<file path="config.mk">
export PLATFORM = ihp-sg13g2
export DESIGN_NAME = window_fetcher
export DESIGN_NICKNAME = d
export VERILOG_FILES = /design/src/rtl/window_fetcher.sv
export SDC_FILE = /design/constraint.sdc
export NUM_CORES = 1
export LEC_CHECK = 0
export ABC_AREA = 1
export BUFFER_PORTS_ARGS = -buffer_cell sg13g2_buf_2
export CORE_MARGIN = 25
export CORE_UTILIZATION = 35
export DETAILED_ROUTE_END_ITERATION = 7
export HOLD_SLACK_MARGIN = 0.06
export PLACE_DENSITY = 0.55
export SLEW_MARGIN = 30
export SYNTH_ARGS = -nofsm -noshare
export SYNTH_HDL_FRONTEND = slang
export SYNTH_SLANG_ARGS = --single-unit
</file>
<file path="constraint.sdc">
create_clock -name clk -period 2.72 [get_ports clk]
set_input_delay 0.544 -clock clk [delete_from_list [all_inputs] [get_ports clk]]
set_output_delay 0.544 -clock clk [all_outputs]
set_load 0.05 [all_outputs]
</file>
<file path="src/rtl/window_fetcher.sv">
// Sliding KERNELxKERNEL window fetcher over an NxN image buffer.
// Define WINDOW_REUSE_EN to shift columns and fetch only the new column.
module window_fetcher #(
    parameter int DATA_SIZE      = 16,
    parameter int IMG_SIZE_WIDTH = 6,
    parameter int BUF_ADDR_SIZE  = 10,
    parameter int KERNEL         = 5
) (
    input  logic                      clk,
    input  logic                      rst_n,
    input  logic                      enable,
    input  logic [IMG_SIZE_WIDTH-1:0] imgSize,
    output logic                      rd_en,
    output logic [BUF_ADDR_SIZE-1:0]  rd_addr,
    input  logic [DATA_SIZE-1:0]      rd_data,
    output logic [DATA_SIZE-1:0]      window [0:KERNEL*KERNEL-1],
    output logic                      win_valid,
    input  logic                      win_ready,
    output logic [IMG_SIZE_WIDTH-1:0] win_row,
    output logic [IMG_SIZE_WIDTH-1:0] win_col,
    output logic                      busy,
    output logic                      done,
    output logic                      err
);

    localparam int WN    = KERNEL * KERNEL;
    localparam int KW    = $clog2(KERNEL);
    localparam int XW    = $clog2(WN);
    localparam int MAX_N = 32;
    localparam logic [KW-1:0] KL = KW'(KERNEL - 1);

    typedef enum logic [1:0] {
        IDLE,
        FETCH,
        HOLD,
        DONE
    } state_t;

    state_t state;

    logic [IMG_SIZE_WIDTH-1:0] n;
    logic [IMG_SIZE_WIDTH-1:0] m_last;
    logic [IMG_SIZE_WIDTH-1:0] nxt_row;
    logic [IMG_SIZE_WIDTH-1:0] nxt_col;
    logic [KW-1:0]             iss_i;
    logic [KW-1:0]             iss_j;
    logic [KW-1:0]             nxt_i;
    logic [KW-1:0]             nxt_j;
    logic                      reuse;
    logic                      cap_en;
    logic                      cap_last;
    logic [XW-1:0]             cap_idx;
    logic                      bad_size;
    logic                      last_pos;
    logic                      wrap;
    logic                      iss_last;

    assign m_last   = n - IMG_SIZE_WIDTH'(KERNEL);
    assign bad_size = (imgSize < IMG_SIZE_WIDTH'(KERNEL)) ||
                      (imgSize > IMG_SIZE_WIDTH'(MAX_N));
    assign wrap     = (win_col == m_last);
    assign last_pos = wrap && (win_row == m_last);
    assign nxt_col  = wrap ? '0 : win_col + 1'b1;
    assign nxt_row  = wrap ? win_row + 1'b1 : win_row;
    assign iss_last = (iss_i == KL) && (iss_j == KL);

    // Column-only fetch walks i down a fixed j; full fetch is row-major.
    always_comb begin
        nxt_i = iss_i;
        nxt_j = iss_j;
        if (reuse) begin
            nxt_i = iss_i + 1'b1;
        end else if (iss_j == KL) begin
            nxt_i = iss_i + 1'b1;
            nxt_j = '0;
        end else begin
            nxt_j = iss_j + 1'b1;
        end
    end

    function automatic logic [BUF_ADDR_SIZE-1:0] addr_of(
        input logic [IMG_SIZE_WIDTH-1:0] r,
        input logic [IMG_SIZE_WIDTH-1:0] c,
        input logic [KW-1:0]             i,
        input logic [KW-1:0]             j
    );
        logic [BUF_ADDR_SIZE-1:0] ri;
        logic [BUF_ADDR_SIZE-1:0] cj;
        ri = BUF_ADDR_SIZE'(r) + BUF_ADDR_SIZE'(i);
        cj = BUF_ADDR_SIZE'(c) + BUF_ADDR_SIZE'(j);
        return ri * BUF_ADDR_SIZE'(n) + cj;
    endfunction

    always_ff @(posedge clk or negedge rst_n) begin
        if (!rst_n) begin
            state     <= IDLE;
            n         <= '0;
            win_row   <= '0;
            win_col   <= '0;
            iss_i     <= '0;
            iss_j     <= '0;
            reuse     <= 1'b0;
            rd_en     <= 1'b0;
            rd_addr   <= '0;
            cap_en    <= 1'b0;
            cap_last  <= 1'b0;
            cap_idx   <= '0;
            win_valid <= 1'b0;
            busy      <= 1'b0;
            done      <= 1'b0;
            err       <= 1'b0;
            for (int k = 0; k < WN; k++) begin
                window[k] <= '0;
            end
        end else begin
            cap_en <= 1'b0;
            case (state)
                IDLE: begin
                    if (enable) begin
                        n       <= imgSize;
                        win_row <= '0;
                        win_col <= '0;
                        if (bad_size) begin
                            state <= DONE;
                            done  <= 1'b1;
                            err   <= 1'b1;
                        end else begin
                            state   <= FETCH;
                            busy    <= 1'b1;
                            reuse   <= 1'b0;
                            iss_i   <= '0;
                            iss_j   <= '0;
                            rd_en   <= 1'b1;
                            rd_addr <= '0;
                        end
                    end
                end
                FETCH: begin
                    if (!enable) begin
                        state     <= IDLE;
                        rd_en     <= 1'b0;
                        win_valid <= 1'b0;
                        busy      <= 1'b0;
                        done      <= 1'b0;
                    end else begin
                        if (rd_en) begin
                            cap_en   <= 1'b1;
                            cap_idx  <= XW'(iss_i) * XW'(KERNEL) + XW'(iss_j);
                            cap_last <= iss_last;
                            if (iss_last) begin
                                rd_en <= 1'b0;
                            end else begin
                                iss_i   <= nxt_i;
                                iss_j   <= nxt_j;
                                rd_addr <= addr_of(win_row, win_col, nxt_i, nxt_j);
                            end
                        end
                        if (cap_en) begin
                            window[cap_idx] <= rd_data;
                            if (cap_last) begin
                                win_valid <= 1'b1;
                                state     <= HOLD;
                            end
                        end
                    end
                end
                HOLD: begin
                    if (!enable) begin
                        state     <= IDLE;
                        rd_en     <= 1'b0;
                        win_valid <= 1'b0;
                        busy      <= 1'b0;
                        done      <= 1'b0;
                    end else if (win_ready) begin
                        win_valid <= 1'b0;
                        if (last_pos) begin
                            state <= DONE;
                            busy  <= 1'b0;
                            done  <= 1'b1;
                        end else begin
                            win_row <= nxt_row;
                            win_col <= nxt_col;
                            state   <= FETCH;
                            rd_en   <= 1'b1;
`ifdef WINDOW_REUSE_EN
                            if (!wrap) begin
                                for (int k = 0; k < WN - 1; k++) begin
                                    if ((k % KERNEL) != KERNEL - 1) begin
                                        window[k] <= window[k+1];
                                    end
                                end
                                reuse   <= 1'b1;
                                iss_i   <= '0;
                                iss_j   <= KL;
                                rd_addr <= addr_of(nxt_row, nxt_col, '0, KL);
                            end else begin
`else
                            begin
`endif
                                reuse   <= 1'b0;
                                iss_i   <= '0;
                                iss_j   <= '0;
                                rd_addr <= addr_of(nxt_row, nxt_col, '0, '0);
                            end
                        end
                    end
                end
                DONE: begin
                    if (!enable) begin
                        state <= IDLE;
                        done  <= 1'b0;
                        err   <= 1'b0;
                    end
                end
                default: state <= IDLE;
            endcase
        end
    end

endmodule

</file>
## Yosys cells after proc, flatten, opt, wreduce, memory -nomap -nowiden

Index checks and enable logic that the tools add are counted.

| word-level totals | value |
|---|---|
| register bits after elaboration | 449 |
| input bits | 26 |
| output and inout port bits | 427 |

| operators by class | value |
|---|---|
| add/subtract/negate cells | 10 |
| $mul | 3 |
| $lt $le $gt $ge | 4 |
| eq/ne operators | 24 |
| mux-type cells | 86 |
| bitwise operators | 1 |
| reduce and logical (&&, ||, !) cells | 22 |

Operators by type and width:

| kind | count |
|---|---|
| 400-bit bitwise mux | 1 |
| 16-bit demux with 5-bit select | 1 |
| 10-bit 2-to-1 mux | 8 |
| 6-bit 2-to-1 mux | 9 |
| 3-bit 2-to-1 mux | 15 |
| 1-bit 2-to-1 mux | 30 |
| 10-bit one-hot mux with 3 select lines | 1 |
| 2-bit inequality test, second input constant | 12 |
| 6-bit one-hot mux with 2 select lines | 2 |
| 5-bit AND reduction | 4 |
| 2-bit 2-to-1 mux | 9 |
| 3-bit one-hot mux with 3 select lines | 2 |
| 16-bit 2-to-1 mux | 1 |
| 3-bit inequality test, second input constant | 5 |
| 6-bit by 3-bit adder with 7-bit output | 2 |
| 6-bit by 1-bit adder with 6-bit output, second input constant | 2 |
| 6-bit equality test | 2 |
| 6-bit AND reduction | 2 |
| 10-bit by 6-bit adder with 10-bit output | 1 |
| 10-bit by 7-bit adder with 10-bit output | 1 |
| 6-bit by 6-bit multiplier with 10-bit output | 1 |
| 7-bit by 6-bit multiplier with 10-bit output | 1 |
| 1-bit one-hot mux with 3 select lines | 3 |
| 9-bit AND reduction | 1 |
| other kinds (23) | 34 |

## Logic depth before layout (Yosys ltp)

Gate-level depths: netlist of run 1.

| depth | value |
|---|---|
| word-level depth | 10 |
| depth in mapped cells | 42 |
| gate-level depth less buffers | 40 |

## Worst setup path before layout of run 1

No wires, ideal clock.

| timing | value |
|---|---|
| kind | register to register |
| from | register win_col[0] |
| to | register rd_addr[9] |
| library setup time | 0.122 ns |
| arrival time | 2.839 ns |
| data required time | 2.598 ns |
| setup slack | -0.241 ns |
| stages on the path, launching flop included | 29 |
| path buffers | 2 |
| period minus slack after synthesis | 2.961 ns |
| cell sequence | dfrbpq_1 buf_1 xnor2_1 inv_1 nand2_1 nor2_1 nand2_1 nor2_2 nand2_2 o21ai_1 buf_4 inv_2 nor2_2 xor2_1 xnor2_1 xor2_1 xor2_1 xor2_1 xnor2_1 xor2_1 xnor2_1 nand2_2 nand2_2 nand2_2 nand2_2 nand2_2 nand3_1 nand3_1 a21oi_2 |

| on the way | value |
|---|---|
| word-level cells in the longest chain between the ends | 8 |

Ends and longest elaborated chain:

| element | RTL line | source |
|---|---|---|
| start, declared | 20 | `output logic [IMG_SIZE_WIDTH-1:0] win_col,` |
| start signal, assigned | 182 | `win_col <= nxt_col;` |
| 6-bit equality test | 61 | `assign wrap = (win_col == m_last);` |
| 6-bit 2-to-1 mux | 64 | `assign nxt_row = wrap ? win_row + 1'b1 : win_row;` |
| 6-bit by 6-bit multiplier with 10-bit output | 91 | `return ri * BUF_ADDR_SIZE'(n) + cj;` |
| 10-bit by 6-bit adder with 10-bit output | 91 |  |
| 10-bit 2-to-1 mux | 176 | `if (last_pos) begin` |
| 10-bit 2-to-1 mux | 174 | `end else if (win_ready) begin` |
| 10-bit 2-to-1 mux | 168 | `if (!enable) begin` |
| 10-bit one-hot mux with 3 select lines | 117 | `case (state)` |
| end signal, assigned | 155 | `rd_addr <= addr_of(win_row, win_col, nxt_i, nxt_j);` |
| end signal, assigned | 203 | `rd_addr <= addr_of(nxt_row, nxt_col, '0, '0);` |
| end, declared | 14 | `output logic [BUF_ADDR_SIZE-1:0] rd_addr,` |

Several ways; a longest one is shown, not always the timed one. The select of a mux whose other input is x is not followed.
A chain may end at the register's enable or synchronous reset.

## Worst setup path after layout of run 1

| timing | value |
|---|---|
| from | register n[1] |
| to | register rd_addr[9] |

| on the way | value |
|---|---|
| word-level cells in the longest chain between the ends | 9 |

Ends and longest elaborated chain:

| element | RTL line | source |
|---|---|---|
| start, declared | 41 | `logic [IMG_SIZE_WIDTH-1:0] n;` |
| start signal, assigned | 120 | `n <= imgSize;` |
| 6-bit by 3-bit subtractor with 6-bit output | 58 | `assign m_last = n - IMG_SIZE_WIDTH'(KERNEL);` |
| 6-bit equality test | 61 |  |
| 6-bit 2-to-1 mux | 64 |  |
| 6-bit by 6-bit multiplier with 10-bit output | 91 |  |
| 10-bit by 6-bit adder with 10-bit output | 91 |  |
| 10-bit 2-to-1 mux | 176 |  |
| 10-bit 2-to-1 mux | 174 |  |
| 10-bit 2-to-1 mux | 168 |  |
| 10-bit one-hot mux with 3 select lines | 117 |  |

Several ways; a longest one is shown, not always the timed one. The select of a mux whose other input is x is not followed.

==> results of run 1 <==
cell usage in the layout, fill, tap and decap left out:
master    count
a21o_1        8
a21oi_1      47
a21oi_2       9
a221oi_1      1
a22oi_1      10
and2_1        8
and3_1        1
buf_1       600
buf_16       82
buf_2       489
buf_4        11
buf_8         2
dfrbpq_1    441
dfrbpq_2      7
inv_1       127
inv_2         7
inv_4         1
inv_8         1
mux2_1        3
nand2_1     567
nand2_2      73
nand2b_1     18
nand2b_2      3
nand3_1     109
nand3b_1      5
nand4_1       7
nor2_1      113
nor2_2       22
nor2b_1      19
nor2b_2       2
nor3_1       10
nor3_2        2
nor4_1        1
o21ai_1     461
or2_1         1
xnor2_1      75
xor2_1       34
power breakdown:
part	switching [mW]	internal, mW
Clock	2.13	4.38
Combinational	2.20	0.944
Sequential	0.283	9.67
Total	4.61	15.0
cell families after synthesis:
logic type / Yosys count
flip-flops: 448
XOR/XNOR: 109
AND/OR/NAND/NOR: 961
buffers and inverters: 326
AO/OA/AOI/OAI: 536
multiplexers: 3
timing repair:
action / CTS / global route
setup endpoints to repair: 7 / 8
pin swaps: 41 / 49
setup buffers: 32 / 21
resized for setup: 19 / 25
cell usage after synthesis (2+ instances only):
cell	number	share of area (%)
nand2_1	586	11
xor2_1	34	1.3
and2_1	8	0.19
a21oi_2	5	0.19
nand4_1	7	0.20
nand2b_1	19	0.45
nor2b_1	19	0.45
nor2_2	13	0.37
nand2b_2	2	0.075
nand2_2	54	1.5
a22oi_1	10	0.28
nor3_1	10	0.24
o21ai_1	461	11
inv_1	127	1.8
nor3_2	2	0.085
buf_8	4	0.25
nand3b_1	5	0.17
a21o_1	8	0.26
inv_2	5	0.094
nor2_1	122	2.3
buf_1	169	3.2
mux2_1	3	0.14
nand3_1	109	2.6
nor2b_2	2	0.066
dfrbpq_1	448	57
a21oi_1	51	1.2
buf_4	6	0.23
buf_2	12	0.28
xnor2_1	75	2.8
sequential cells by signal (all words and copies together) (netlist names), 2 cells and up:
name	count
n	6
cap_idx	5
iss_i	3
rd_addr	10
state	2
win_col	6
iss_j	3
win_row	6
window	400
final timing paths:
kind	endpoint	cells after the start	from
hold / removal	window[355]	2	window[355]
setup / recovery	rd_addr[9]	29	n[1]
hold reg to reg	window[355]	2	window[355]
min in group asynchronous	window[217]	2	rst_n
max in group asynchronous	window[367]	5	rst_n
setup reg to reg	rd_addr[9]	29	n[1]
area by class of cell:
class                   count  area [um2]
repair buffers           1102        8998
clock buffers              82        3720
fillers                  6554       58980
clock inverters             2       10.89
inverters                 134       760.2
flip-flops and latches    448       21960
multi-input cells        1609       14330
critical path, delay by kind of cell (launching register included):
family	cells	cell delay, ns
xor+xnor	7	1.12
buf+inv	2	0.21
flops	1	0.24
simple gates	19	1.47
compound gates	1	0.09
per-stage QoR:
stage	hold WS, ns	setup WS (ns)	instances	setup TNS, ns	area, um2
floorplan	0.2906	-0.1153	2383	-0.1923	38510
global placement	0.2765	-0.5407	3246	-1.922	45530
detailed placement	0.2801	-0.6036	3246	-2.363	45530
CTS	0.2886	-0.5745	3359	-2.443	49540
global route	0.2990	-0.9064	3377	-4.760	49780
finish	0.2870	-0.5549	3377	-2.423	49780
per-layer routing:
layer	routed length [um]	vias up	GRT usage [%]	share of wire [%]
Metal1	-	10061	-	-
Metal2	59210	9415	23.96	52
Metal5	0	-	0	0
Metal3	52730	358	16.41	46
Metal4	2961	0	0.2267	2.6
==> Flow_metrics.wiki, run 1 <==
{| class="wikitable"
! Metric !! Value
|-
| Run status || finished with violations
|-
| Failing checks || max-fanout violations, negative setup slack
|-
| Pin count of the biggest net entering global routing || 17
|-
| Routability Congestion || a little under 0.6
|-
| Transition at the pin with the smallest max-transition slack || between 0.5 and 0.6 ns
|-
| Number of vias after detailed routing || roughly 20k
|-
| Ratio of routed vias to standard cells || approximately 5.9
|-
| XOR/XNOR Fraction of Synth Area || under 10%
|-
| Final antenna-violating net count || 0
|-
| Number of port buffers || about 450
|-
| Number of buffers added by the clock tree synthesis step || 74
|-
| Remaining routing DRC violations || 0
|-
| Synth cell types || 36
|-
| Pins over their fanout limit || 1
|-
| Area inside the core boundary || 108,800 um2
|-
| Final Worst Setup Slack || -0.5549 ns
|-
| Floorplan die width || ~380 um
|-
| First-pass GRT wire length || 161.0 mm
|-
| DIE AREA || around 150,000 um2
|-
| Hold Buf Count CTS || 0
|-
| Total setup violations reported at the end of the flow || 6
|-
| Initial Utilization || a little over a third
|-
| Clock tree from TritonCTS || built
|-
| Prevailing post-synth register cell || dfrbpq_1
|-
| RSZ-0062 raised after global routing || true
|-
| Antenna cell count || 0
|-
| Worst-path maximum fanout || 7
|-
| Taps Inserted || 0
|-
| Basic-gate share of the synthesized area counting and, or, nand and nor cells || between 10% and 20%
|-
| Worst endpoint data arrival time || about 3.5 ns
|-
| Die Ht || around 380 um
|-
| Max Clock Skew || ~0.015 ns
|-
| Number of nets in the layout || between 3k and 4k
|-
| Average cell area after synthesis || between 15 and 20 um2
|-
| Ratio of cells with drive above 1 in the final layout || 21.05%
|-
| Startpoint kind of the worst setup timing path || flip-flop
|-
| Synthesis-to-layout area growth || 29.40%
|-
| Boundary Pins || about 450
|-
| Number of iterations in the first detailed-routing pass || 4
|-
| Post-DR wirelength/cell || about 34 um
|-
| Total design power || around 20 mW
|-
| Max capacitance violation total || 0
|-
| Clock period minus final worst setup slack || 3.275 ns
|-
| Number of levels the H-tree was split into || 4
|-
| Max stage delay cell, worst path || dfrbpq_2
|-
| Antenna violations before repair || 1
|-
| Mux cell area share after synthesis || 0.1415%
|-
| Number of nets in the synthesized netlist || roughly 2.4k
|-
| Leftover overflow at the end of global routing || 0
|-
| Max_slew headroom || between 70% and 80%
|-
| Number of placement rows || 87
|-
| Vias in the first global route || 19.57k
|-
| Post-synthesis register bit count || between 400 and 500
|-
| Final critical-path share of the clock period || 120.4%
|-
| Cell leakage power || ~4000 nW
|-
| Maximum clock rate || around 300 MHz
|-
| Cell type with the highest occurrence count on the critical path || nand2_2
|-
| Worst hold path class || flip-flop to flip-flop
|-
| Combinational family with the most area after synthesis || simple AND/OR/NAND/NOR gates
|-
| Number of slew-limit violations in the final report || 0
|-
| Detailed Place HPWL || just over 90 mm
|-
| Power density cells || around 400 nW/um2
|-
| Element type at the critical path end || flip-flop
|-
| Core Util, Final || 45.77%
|-
| Max IR drop VDD || 9.286 mV
|-
| Count of endpoints failing hold in the final timing report || 0
|-
| Synthesized cell area || between 30,000 and 40,000 um2
|-
| Number of instances in the synthesized netlist || roughly 2.4k
|-
| Worst path max stage delay || 0.24 ns
|-
| TritonCTS Sinks || 448
|-
| Clock latency reported for the late side of the worst-skew pair || around 0.33 ns
|-
| Critical path class || flip-flop to flip-flop
|-
| DRT iter0 DRCs || roughly 1.1k
|-
| Required arrival time at the worst endpoint || about 2.9 ns
|-
| Clock transition at path regs || 0.02 ns
|-
| DRT Wirelength || roughly 110 mm
|-
| Sequential share of the synthesized area || approximately 57%
|-
| CTS max path bufs || 3
|-
| Worst-case register-to-register setup slack || -0.55 ns
|-
| Root buffer selected by CTS || buf_16
|-
| Yosys warning count || 1
|-
| Total routing usage reported by global routing || under 10%
|-
| Compound-gate portion of the synthesized area || between 10% and 20%
|}
Note: power is estimated with default switching activity, not from simulation.
==> inputs of run 2 (changes only) <==
Settings changed: RECOVER_POWER from default to 25.
==> run 2 against run 1 <==
Compared with the run above: the run still ends with max-fanout violations, negative setup slack unresolved; combinational power about the same; maximum frequency about the same; first-iteration DRC count rose by 4.7%; clock skew rose by 0.0014 ns; setup slack better by 0.00051 ns; largest power group unchanged.
==> Flow_metrics.wiki, run 2 (same netlist as run 1, synthesis figures left out) <==
{| class="wikitable"
! Metric !! Value
|-
| DRT iter0 DRCs || ~1.2k
|-
| Max IR drop VDD || around 9.4 mV
|-
| Transition at the pin with the smallest max-transition slack || 0.5144 ns
|-
| Worst hold path class || flip-flop to flip-flop
|-
| Boundary Pins || about 450
|-
| Most common cell after layout, fill and taps aside || buf_1
|-
| Leftover overflow at the end of global routing || 0
|-
| DIE AREA || 145,600 um2
|-
| Max_slew headroom || between 70% and 80%
|-
| Routability Congestion || around 0.58
|-
| Max stage delay cell, worst path || dfrbpq_2
|-
| Max FFs per register || 400
|-
| Taps Inserted || 0
|-
| Total design power || 19.60 mW
|-
| Clock latency reported for the late side of the worst-skew pair || 0.34 ns
|-
| Number of placement rows || 87
|-
| Clock transition at path regs || ~0.020 ns
|-
| Initial Utilization || a little over a third
|-
| Remaining routing DRC violations || 0
|-
| Startpoint of the worst setup timing path || n[1]
|-
| RSZ-0062 raised after global routing || true
|-
| Pin count of the biggest net entering global routing || 17
|-
| Total buffers and inverters traversed by the critical path || 8
|-
| Hold Buf Count CTS || 0
|-
| Clock period minus final worst setup slack || around 3.3 ns
|-
| Post-DR wirelength/cell || about 34 um
|-
| Required arrival time at the worst endpoint || just under 3 ns
|-
| Failing checks || max-fanout violations, negative setup slack
|-
| Detailed Place HPWL || approximately 93 mm
|-
| CTS max path bufs || 3
|-
| Largest Register || window
|-
| Critical path class || flip-flop to flip-flop
|-
| Floorplan die width || 381.5 um
|-
| Element type at the critical path end || flip-flop
|-
| TritonCTS Sinks || between 400 and 500
|-
| Startpoint kind of the worst setup timing path || flip-flop
|-
| Metal4 WL || roughly 2.6 mm
|-
| Worst-path maximum fanout || 7
|-
| Worst path max stage delay || between 0.2 and 0.25 ns
|-
| Final Worst Setup Slack || -0.5543 ns
|-
| Reg2reg start || n[1]
|-
| Number of levels the H-tree was split into || 4
|-
| Worst hold path startpoint || window[355]
|-
| Number of slew-limit violations in the final report || 0
|-
| Number of buffers added by the clock tree synthesis step || 74
|-
| Most used cells in the layout excluding fill and tap cells || buf_1 (633), nand2_1 (567), o21ai_1 (461)
|-
| Ratio of cells with drive above 1 in the final layout || ~20%
|-
| Max Clock Skew || around 0.017 ns
|-
| Count of endpoints failing hold in the final timing report || 0
|-
| Number of nets in the layout || 3,395
|-
| Antenna violations before repair || 1
|-
| Maximum clock rate || around 310 MHz
|-
| Number of filler instances in the final layout || ~6.6k
|-
| Core Util, Final || between 40% and 50%
|-
| Die Ht || approximately 380 um
|-
| Final antenna-violating net count || 0
|-
| Number of vias after detailed routing || between 15k and 20k
|-
| Ratio of routed vias to standard cells || approximately 5.9
|-
| Root buffer selected by CTS || buf_16
|-
| Non-filler cells, final || 3,377
|-
| Worst endpoint data arrival time || between 3 and 4 ns
|-
| Max capacitance violation total || 0
|-
| Cell leakage power || between 3000 and 4000 nW
|-
| First-pass GRT wire length || ~160 mm
|-
| Wire length on Metal2 || 59.54 mm
|-
| Clock tree from TritonCTS || built
|-
| Post-route standard cell area excluding fillers || approximately 50,000 um2
|-
| Synthesis-to-layout area growth || 29.25%
|-
| Total cell area at the placement stage || approximately 46,000 um2
|-
| Total routing usage reported by global routing || about a tenth
|-
| Number of iterations in the first detailed-routing pass || 5
|-
| Power density cells || 394.3 nW/um2
|-
| Final critical-path share of the clock period || 120.4%
|-
| Pins over their fanout limit || 1
|-
| Placed cells || about 3.2k
|-
| Number of port buffers || between 400 and 500
|-
| Total setup violations reported at the end of the flow || 6
|-
| Metal3 Wirelength || about 53 mm
|-
| Registers with the highest flip-flop counts || window (400), rd_addr (10)
|-
| DRT Wirelength || 114.9 mm
|-
| Area inside the core boundary || 108,800 um2
|-
| Worst path top cell family by delay || simple AND/OR/NAND/NOR gates
|-
| Run status || finished with violations
|-
| Antenna cell count || 0
|-
| Vias in the first global route || ~20k
|}
[run 2: cell count changes in the layout (fill, tap and decap cells not counted)]
cell / before / now
buf_1: 600 / 633
buf_2: 489 / 456
[run 2: final cells by class]
| cell class | count | area (um2) | area share, % |
|---|---|---|---|
| Clock buffer | 82 | 3720 | 7.481 |
| Clock inverter | 2 | 10.89 | 0.02190 |
| Inverter | 134 | 760.2 | 1.529 |
| Multi-Input combinational cell | 1609 | 14330 | 28.83 |
| Sequential cell | 448 | 21960 | 44.17 |
| Timing Repair Buffer | 1102 | 8938 | 17.98 |
[run 2: repair_timing]
action / CTS / global route
pin swaps: 41 / 49
resized for setup: 19 / 25
setup endpoints to repair: 7 / 8
gates cloned: 0 / 0
hold endpoints to repair: 0 / 0
setup buffers: 32 / 21
[run 2: power by group]
part	internal (mW)	switching [mW]	total [mW]
clock network	4.38	2.14	6.52
registers	9.67	0.282	9.95
logic	0.937	2.19	3.13
[run 2: worst paths after layout]
path | end | slack (ns) | depth (start not counted)
hold reg to reg | window[355] | 0.29 | 2
hold / removal | window[355] | 0.29 | 2
min in group asynchronous | window[132] | 0.98 | 2
max in group asynchronous | window[389] | 1.03 | 5
setup reg to reg | rd_addr[6] | -0.55 | 34
setup / recovery | rd_addr[6] | -0.55 | 34
[run 2: per-stage QoR]
step | hold slack, ns | setup WS, ns | setup TNS [ns]
after floorplan | 0.2906 | -0.1153 | -0.1923
after global placement | 0.2765 | -0.5407 | -1.922
after detailed placement | 0.2801 | -0.6036 | -2.363
after CTS | 0.2886 | -0.5745 | -2.443
after global routing | 0.2990 | -0.9064 | -4.760
final | 0.2854 | -0.5543 | -2.447
[run 2: worst register-to-register path: cells and delay by family (launching register included)]
kind / cells / stage delay (ns)
buffers and inverters: 8 / 0.64
flip-flops: 1 / 0.24
AO/OA/AOI/OAI: 5 / 0.35
AND/OR/NAND/NOR: 21 / 1.88
[run 2: metal layers]
layer	vias to the layer above	global-route usage, %	part of all wire, %
Metal2	9431	23.96	52
Metal3	335	16.41	46
Metal1	10070	-	-
Metal4	6	0.2267	2.3
Metal5	-	0	0.061
==> inputs of run 3 (changes only) <==
Settings changed: CORE_MARGIN 25 to 30, CORE_UTILIZATION 35 to 42, PLACE_DENSITY 0.55 to 0.64.
==> run 3 against run 2 <==
Compared with the run above: largest cell class unchanged; sequential power hardly changed; the run still ends with max-fanout violations, negative setup slack unresolved; count of clock-buffer cells in the layout did not move; final cell count is 0.38% lower; critical endpoint is now rd_addr[9]; clock power is 0.8% lower; register-to-register slack improved by 0.06 ns; critical path depth is 1 higher; setup slack better by 0.064 ns.
==> Flow_metrics.wiki, run 3 (same netlist as run 1, synthesis figures left out) <==
{| class="wikitable"
! Metric !! Value
|-
| Run status || finished with violations
|-
| Failing checks || max-fanout violations, negative setup slack
|-
| Clock latency reported for the late side of the worst-skew pair || ~0.33 ns
|-
| Die Ht || 362.6 um
|-
| RSZ-0062 raised after global routing || true
|-
| Worst-case hold path end point || window[83]
|-
| Antenna violations before repair || 0
|-
| Number of buffers added by the clock tree synthesis step || 74
|-
| Clock tree from TritonCTS || built
|-
| Total buffers and inverters traversed by the critical path || 5
|-
| DIE AREA || 131,500 um2
|-
| Total routing usage reported by global routing || 10.87%
|-
| Worst endpoint data arrival time || 3.42 ns
|-
| Worst hold path class || flip-flop to flip-flop
|-
| Required arrival time at the worst endpoint || 2.93 ns
|-
| Hold Buf Count CTS || 0
|-
| Pins over their fanout limit || 1
|-
| Number of slew-limit violations in the final report || 0
|-
| Total setup violations reported at the end of the flow || 6
|-
| Hold Path Stages || 2
|-
| Startpoint kind of the worst setup timing path || flip-flop
|-
| Registers with the highest flip-flop counts || window (400), rd_addr (10)
|-
| Boundary Pins || between 400 and 500
|-
| CTS max path bufs || 3
|-
| Critical path class || flip-flop to flip-flop
|-
| Area inside the core boundary || between 90,000 and 100,000 um2
|-
| Number of iterations in the first detailed-routing pass || 4
|-
| Detailed Place HPWL || roughly 91 mm
|-
| Non-filler cells, final || 3,364
|-
| Antenna cell count || 0
|-
| First-pass GRT wire length || 160.6 mm
|-
| Max IR drop VDD || about 8.0 mV
|-
| Internal || 14.98 mW
|-
| Number of nets in the layout || roughly 3.4k
|-
| Routability Congestion || ~0.61
|-
| Initial Utilization || roughly 42%
|-
| Clock transition at path regs || 0.03 ns
|-
| Final critical-path share of the clock period || 118.0%
|-
| Element type at the critical path end || flip-flop
|-
| Max_slew headroom || 79.27%
|-
| Sw frac || a little under a quarter
|-
| Pin count of the biggest net entering global routing || 17
|-
| Power density cells || ~400 nW/um2
|-
| Transition at the pin with the smallest max-transition slack || between 0.5 and 0.6 ns
|-
| Most common cell after layout, fill and taps aside || buf_1
|-
| R2r endpoint || rd_addr[9]
|-
| Max stage delay cell, worst path || dfrbpq_1
|-
| Share of power burned in registers || 50.9%
|-
| Taps Inserted || 0
|-
| Number of levels the H-tree was split into || 4
|-
| Leftover overflow at the end of global routing || 0
|-
| Worst-path maximum fanout || 4
|-
| Sequential cell area || 21,960 um2
|-
| Maximum clock rate || just over 300 MHz
|-
| Vias in the first global route || ~20k
|-
| Root buffer selected by CTS || buf_16
|-
| Number of port buffers || about 450
|-
| Post-DR wirelength/cell || 33.76 um
|-
| Count of endpoints failing hold in the final timing report || 0
|-
| Worst-case register-to-register setup slack || -0.49 ns
|-
| Ratio of cells with drive above 1 in the final layout || between 20% and 30%
|-
| Worst path max stage delay || roughly 0.22 ns
|-
| DRT Wirelength || about 110 mm
|-
| Number of filler instances in the final layout || about 5k
|-
| Area of the multi-input gates || about 14,000 um2
|-
| Max Clock Skew || about 0.0091 ns
|-
| Switching power total || approximately 4.6 mW
|-
| Max FFs per register || 400
|-
| Startpoint of the worst setup timing path || iss_j[1]
|-
| Ratio of routed vias to standard cells || 6.048
|-
| Reg2reg start || iss_j[1]
|-
| Share of total power in combinational logic || between 15 and 20%
|-
| Clock period minus final worst setup slack || around 3.2 ns
|-
| DRT iter0 DRCs || ~1.2k
|-
| Worst setup timing slack at the placement stage || -0.5134 ns
|-
| Cell leakage power || slightly below 3000 nW
|-
| TritonCTS Sinks || approximately 450
|-
| Total design power || between 15 and 20 mW
|-
| Most used cells in the layout excluding fill and tap cells || buf_1 (607), nand2_1 (562), buf_2 (474)
|-
| Number of vias after detailed routing || between 20k and 25k
|-
| Worst hold path startpoint || window[83]
|-
| Floorplan die width || between 300 and 400 um
|-
| Final antenna-violating net count || 0
|-
| Cell type with the highest occurrence count on the critical path || nand2_2
|-
| R2R cell count || 35
|-
| Largest Register || window
|-
| Clock share of power || 33.1%
|-
| Number of placement rows || 80
|-
| Remaining routing DRC violations || 0
|-
| Max capacitance violation total || 0
|-
| Worst path top cell family by delay || simple AND/OR/NAND/NOR gates
|-
| Placed cells || between 3k and 4k
|-
| Synthesis-to-layout area growth || 29.18%
|-
| Core Util, Final || 54.34%
|-
| Final Worst Setup Slack || -0.4903 ns
|}
==> run 3: cell types whose count changed in the layout (fill, tap and decap cells not counted), sizes merged <==
cell | previous run | this run
buf | 1184 | 1171
==> run 3: metal layers <==
layer | up-vias | track usage (%) | routed length (um)
Metal1 | 10044 | - | -
Metal2 | 9717 | 26.73 | 58710
Metal3 | 582 | 17.39 | 50340
Metal4 | 4 | 0.2808 | 4436
Metal5 | - | 0 | 100
==> run 3: worst max path at each step <==
stage | end | slack, ns | cells after the start
5_1_grt | rd_addr[8] | -0.71 | 31
4_1_cts | rd_addr[9] | -0.38 | 32
2_1_floorplan | rd_addr[9] | -0.12 | 29
3_3_place_gp | rd_addr[9] | -0.39 | 29
6_report | rd_addr[9] | -0.49 | 35
3_5_place_dp | rd_addr[9] | -0.51 | 33
==> run 3: through the flow <==
stage	area (um2)	hold WS, ns	TNS [ns]
finish	49690	0.2853	-2.123
global route	49690	0.3009	-3.897
CTS	49490	0.2886	-1.367
detailed placement	45350	0.2803	-2.276
global placement	45350	0.2762	-1.507
floorplan	38510	0.2906	-0.1923
==> run 3: power groups by stage <==
stage / registers, mW / clock network [mW] / logic, mW
6_report: 9.96 / 6.47 / 3.12
5_1_grt: 10.0 / 6.70 / 3.39
4_1_cts: 9.95 / 6.46 / 3.14
3_5_place_dp: 10.0 / 0 / 3.09
3_3_place_gp: 10.0 / 0 / 3.03
2_1_floorplan: 10.6 / 0 / 1.32
==> run 3: cell type report <==
cell class | count | share of cell area (%)
clock buffers | 82 | 7.485
clock inverters | 2 | 0.02191
inverters | 134 | 1.541
multi-input cells | 1609 | 28.99
flip-flops and latches | 448 | 44.19
repair buffers | 1089 | 17.77
==> run 3: timing repair <==
item | CTS | global route
endpoints found under the setup margin | 7 | 8
gates cloned | 0 | 0
gates resized for setup | 29 | 34
pin swaps | 56 | 46
setup buffers | 39 | 21
==> run 3: tightest hold or removal path, stage by stage, from the launching register on <==
cell and delay [ns]:
dfrbpq_1 0.17, nand2_1 0.04, o21ai_1 0.04
